File: src/rtl/magnitude_peak_detect.sv
// Per-frame peak finder on the magnitude stream: reports max, its bin and a threshold flag.
// Optional frame-sum output is enabled by defining MAG_PEAK_SUM_EN.
module magnitude_peak_detect #(
    parameter int DATA_IN_BITS = 17,
    parameter int FRAME_LEN    = 256,
    parameter int INDEX_BITS   = $clog2(FRAME_LEN),
    parameter int SUM_BITS     = DATA_IN_BITS + INDEX_BITS
) (
    input  logic                    clk,
    input  logic                    rst_n,
    input  logic [DATA_IN_BITS-1:0] data_in,
    input  logic                    data_in_ready,
    input  logic                    frame_start,
    input  logic [DATA_IN_BITS-1:0] threshold,
    output logic [DATA_IN_BITS-1:0] peak_out,
    output logic [INDEX_BITS-1:0]   peak_index,
    output logic                    peak_detect,
    output logic                    peak_out_ready,
    output logic                    frame_error
`ifdef MAG_PEAK_SUM_EN
    ,
    output logic [SUM_BITS-1:0]     sum_out
`endif
);

    typedef enum logic {IDLE, ACTIVE} state_t;

    localparam logic [INDEX_BITS-1:0] LAST_BIN = INDEX_BITS'(FRAME_LEN - 1);

    state_t                  state_reg;
    logic [INDEX_BITS-1:0]   count_reg;
    logic [DATA_IN_BITS-1:0] max_reg;
    logic [INDEX_BITS-1:0]   idx_reg;
    logic [DATA_IN_BITS-1:0] thr_reg;
    logic [DATA_IN_BITS-1:0] max_next;
    logic [INDEX_BITS-1:0]   idx_next;
    logic                    last_bin;
`ifdef MAG_PEAK_SUM_EN
    logic [SUM_BITS-1:0]     sum_reg;
    logic [SUM_BITS-1:0]     sum_next;
`endif

    // Strict compare keeps the earliest bin on ties.
    always_comb begin
        max_next = max_reg;
        idx_next = idx_reg;
        if (data_in > max_reg) begin
            max_next = data_in;
            idx_next = count_reg;
        end
        last_bin = (count_reg == LAST_BIN);
`ifdef MAG_PEAK_SUM_EN
        sum_next = sum_reg + SUM_BITS'(data_in);
`endif
    end

    always_ff @(posedge clk or negedge rst_n) begin
        if (!rst_n) begin
            state_reg      <= IDLE;
            count_reg      <= '0;
            max_reg        <= '0;
            idx_reg        <= '0;
            thr_reg        <= '0;
            peak_out       <= '0;
            peak_index     <= '0;
            peak_detect    <= 1'b0;
            peak_out_ready <= 1'b0;
            frame_error    <= 1'b0;
`ifdef MAG_PEAK_SUM_EN
            sum_reg        <= '0;
            sum_out        <= '0;
`endif
        end else begin
            peak_out_ready <= 1'b0;
            frame_error    <= 1'b0;
            if (data_in_ready) begin
                if (frame_start) begin
                    // Bin 0 of a new frame; any frame in progress is abandoned.
                    if (state_reg == ACTIVE) begin
                        frame_error <= 1'b1;
                    end
                    state_reg <= ACTIVE;
                    max_reg   <= data_in;
                    idx_reg   <= '0;
                    count_reg <= INDEX_BITS'(1);
                    thr_reg   <= threshold;
`ifdef MAG_PEAK_SUM_EN
                    sum_reg   <= SUM_BITS'(data_in);
`endif
                end else if (state_reg == ACTIVE) begin
                    max_reg <= max_next;
                    idx_reg <= idx_next;
`ifdef MAG_PEAK_SUM_EN
                    sum_reg <= sum_next;
`endif
                    if (last_bin) begin
                        state_reg      <= IDLE;
                        count_reg      <= '0;
                        peak_out       <= max_next;
                        peak_index     <= idx_next;
                        peak_detect    <= (max_next > thr_reg);
                        peak_out_ready <= 1'b1;
`ifdef MAG_PEAK_SUM_EN
                        sum_out        <= sum_next;
`endif
                    end else begin
                        count_reg <= count_reg + INDEX_BITS'(1);
                    end
                end
            end
        end
    end

endmodule

File: config.mk
export PLATFORM = ihp-sg13g2
export DESIGN_NAME = magnitude_peak_detect
export DESIGN_NICKNAME = d
export VERILOG_FILES = /design/src/rtl/magnitude_peak_detect.sv
export SDC_FILE = /design/constraint.sdc
export NUM_CORES = 1
export LEC_CHECK = 0
export BUFFER_PORTS_ARGS = -buffer_cell sg13g2_buf_2
export CAP_MARGIN = 40
export CORE_UTILIZATION = 64
export DETAILED_ROUTE_END_ITERATION = 12
export GPL_TIMING_DRIVEN = 0
export PLACE_DENSITY_LB_ADDON = 0.25
export SLEW_MARGIN = 10
export SYNTH_ARGS = -nofsm -noshare
export SYNTH_HDL_FRONTEND = slang
export SYNTH_SLANG_ARGS = --single-unit
File: constraint.sdc
create_clock -name clk -period 5.83 [get_ports clk]
set_clock_uncertainty 0.05 [all_clocks]
set_input_delay 1.166 -clock clk [delete_from_list [all_inputs] [get_ports clk]]
set_output_delay 1.166 -clock clk [all_outputs]
set_load 0.02 [all_outputs]
==> summary.md <==
| Metric | Value |
|---|---|
| Die area | `0.0235 mm²` |
| DRC Markers | `0` |
| Post-route total power | `1.52 mW` |
| Drt via density | `between 6 and 7` |
| Filler instances | `about 570` |
| Sw Pwr | `about 0.36 mW` |
| Initial antenna violation count | `0` |
| Slew headroom | `between 80 and 90%` |
| Post-Syn Area per Cell | `~16 µm²` |
| Final setup TNS | `0 ns` |
| Num CTS Buffers | `17` |
| First-pass GRT wire length | `around 31 mm` |
| WL Metal2 | `approximately 9.7 mm` |
| Largest net degree at the start of global routing | `17` |
| WP data required | `about 6 ns` |
| Largest delay contributor family on the critical path | `buffers and inverters` |
| Yosys Warn Count | `1` |
| Worst path bufs/invs | `7` |
| Routability Congestion | `about 0.49` |
| Vias | `~4600` |
| Die Height | `about 150 µm` |
| PD cells | `between 100 and 150 mW/mm²` |
| Tightest Pin Transition | `0.430 ns` |
| Number of setup buffers added after CTS | `0` |
| Crit path DAT | `between 3 and 4 ns` |
| Int Pwr | `roughly 1.2 mW` |
| Skew-Pair Late Insertion Delay | `0.34 ns` |
| Metal4 wire length | `between 1.5 and 2 mm` |
| Pins over their fanout limit | `1` |
| Fin. Hold Viols | `0` |
| DRT antenna net count | `0` |
| CTS Sinks | `just under 80` |
| Final period util | `about 61%` |
| Worst-path clk slew | `0.03 ns` |
| Routed wire length | `about 20 mm` |
| Max-cap viol count | `0` |
| Post-synthesis sequential area ratio | `between 40 and 50%` |
| Die width | `around 150 µm` |
| Tapcells | `0` |
| Multi-input logic area | `about 0.0043 mm²` |
| Routed wire per std cell | `just under 30 µm` |
| Rows | `30` |
| RSZ-0062 raised after global routing | `false` |
| Crit path max fanout | `8` |
| Nets@finish | `roughly 700` |
| CP Launch Type | `input port` |
| Root buffer cell | `buf_4` |
| Post-layout min period | `between 3 and 4 ns` |
| Worst-path cell chain | `buf_2 -> or2_1 -> buf_4 -> a21oi_1 -> nand4_1 -> a21o_1 -> buf_4 -> o21ai_1 -> buf_4 -> buf_1 -> nand2_1 -> buf_8 -> buf_1 -> mux2_1 -> a221oi_1 -> nand4_1 -> o21ai_1 -> nand2b_1` |
| Synth Register Bits | `between 70 and 80` |
| Syn nets | `between 500 and 600` |
| IO Count | `between 60 and 70` |
| Core area | `around 0.013 mm²` |
| Vias in the first global route | `roughly 4600` |
| Failing checks | `fanout limit` |
| CTS HTree Levels | `4` |
| GR Overflow Total | `0` |
| Part of the power in registers | `53.6%` |
| Worst IR Drop VDD | `2.43 mV` |
| Status | `finished with violations` |
| Starting DRT DRC Count | `between 400 and 500` |
| Max Freq | `~280 MHz` |
| Setup violators final | `0` |
| Area Growth Syn to Fin | `13.2%` |
| Slowest cell on crit path | `mux2_1` |
| Initial core utilization | `around 67%` |
| Clk pwr share | `between 20% and 30%` |
| DP HPWL | `between 15 and 20 mm` |
| CTS tree | `done` |
| Switching share of power | `between 20% and 30%` |
| CP Class | `in2reg` |
| PortBufs | `60` |
| Share of cells above drive strength 1 | `roughly 18%` |
| TritonRoute pass-1 iters | `5` |
| GRT Total Usage | `about an eighth` |
| Clock Path Buffers | `2` |
| Final Slew Violations | `0` |
| Post-CTS sizing | `0` |
| Most frequent CP cell | `buf_4` |
| Comb power frac | `a little under a quarter` |
| Synth Instances | `around 550` |
| Leak Pwr | `between 200 and 300 nW` |
| Hold_buf cts | `0` |
| Endpoint class of the critical path | `flip-flop` |
| Routed Metal3 length | `about 8.3 mm` |
| Synth unique cells | `36` |
| # diodes | `0` |
| Mapped Area | `~0.009 mm²` |
| Storage cell area | `slightly below 0.004 mm²` |
| Slowest stage delay, CP | `between 0.2 and 0.25 ns` |
| Hold Crit Class | `reg2reg` |
==> cell usage after synthesis (all sizes together) <==
cell type	number	area (µm²)
inv	31	169
buf	48	659
nor2	26	196
a221oi	15	218
o21ai	68	617
and4	1	16.3
nand4	14	152
nor4	7	98.0
or2	3	27.2
and3	2	25.4
a22oi	16	174
a21oi	30	278
xnor2	11	160
xor2	8	116
nor2b	13	118
or3	4	50.8
dfrbpq	79	3870
or4	2	30.8
and2	6	54.4
nand2b	31	281
nand3b	2	25.4
nand2	48	348
mux2	49	898
nand3	15	136
nor3	10	105
a21o	12	152
==> per-stage QoR <==
stage	std cells	hold WS, ns	area, µm²	worst slack [ns]	util, %
global route	663	0.270	10200	2.19	75.9
finish	663	0.250	10200	2.30	75.9
detailed placement	645	0.242	9770	2.04	72.9
floorplan	551	0.224	8980	2.85	-
CTS	663	0.252	10200	2.37	75.9
global placement	611	0.234	9520	2.47	71.1
==> power groups by stage <==
| stage | Combinational, mW | Clock [mW] | Sequential, mW |
|---|---|---|---|
| after floorplan | 0.258 | 0 | 0.814 |
| after global placement | 0.325 | 0 | 0.821 |
| after detailed placement | 0.348 | 0 | 0.822 |
| after CTS | 0.351 | 0.351 | 0.815 |
| after global routing | 0.387 | 0.373 | 0.819 |
| final | 0.357 | 0.348 | 0.816 |
==> routing by layer <==
| layer | up-vias | global-route usage [%] | part of all wire [%] |
|---|---|---|---|
| Metal1 | 2209 | - | - |
| Metal2 | 2119 | 30.4 | 49 |
| Metal4 | 12 | 0.774 | 8.6 |
| Metal5 | - | 0 | 0.17 |
| Metal3 | 267 | 17.3 | 42 |
==> cell usage in the layout (no fill, tap or decap), types with 24 or more instances in the layout <==
master    netlist  routed
a21oi_1        29      29
buf_1          20      54
buf_2           6      66
buf_8          12      28
dfrbpq_1       79      79
inv_1          31      32
mux2_1         44      44
nand2_1        48      48
nand2b_1       31      31
nor2_1         24      24
o21ai_1        68      68
==> kinds of logic after synthesis <==
logic type / count (synthesis) / share of synthesized area (%)
AO/OA/AOI/OAI: 141 / 16.0
AND/OR/NAND/NOR: 184 / 18.6
buffers and inverters: 79 / 9.22
flip-flops: 79 / 43.1
XOR/XNOR: 19 / 3.07
multiplexers: 49 / 10.0
==> worst paths after layout <==
path	startpoint	endpoint	depth (start not counted)	slack, ns
max in group asynchronous	rst_n	idx_reg[7]	4	4.05
worst max register to register	max_reg[12]	peak_detect	17	2.97
worst min register to register	idx_reg[6]	idx_reg[6]	2	0.25
min in group asynchronous	rst_n	peak_out_ready	2	1.13
worst max-delay path	data_in[16]	peak_detect	18	2.30
worst min-delay path	idx_reg[6]	idx_reg[6]	2	0.25
==> worst min-delay path, cell delays in order (launching register included) <==
cell	delay (ns)
dfrbpq_1	0.18
nand2_1	0.04
o21ai_1	0.04
==> area by class of cell <==
class / count / share of cell area (%)
multi-input cells: 393 / 42.1
clock buffers: 17 / 3.86
inverters: 31 / 1.66
clock inverters: 1 / 0.0536
repair buffers: 94 / 7.78
flip-flops and latches: 79 / 38.1
plain buffers: 48 / 6.48
Power figures use the tool's default switching activity.
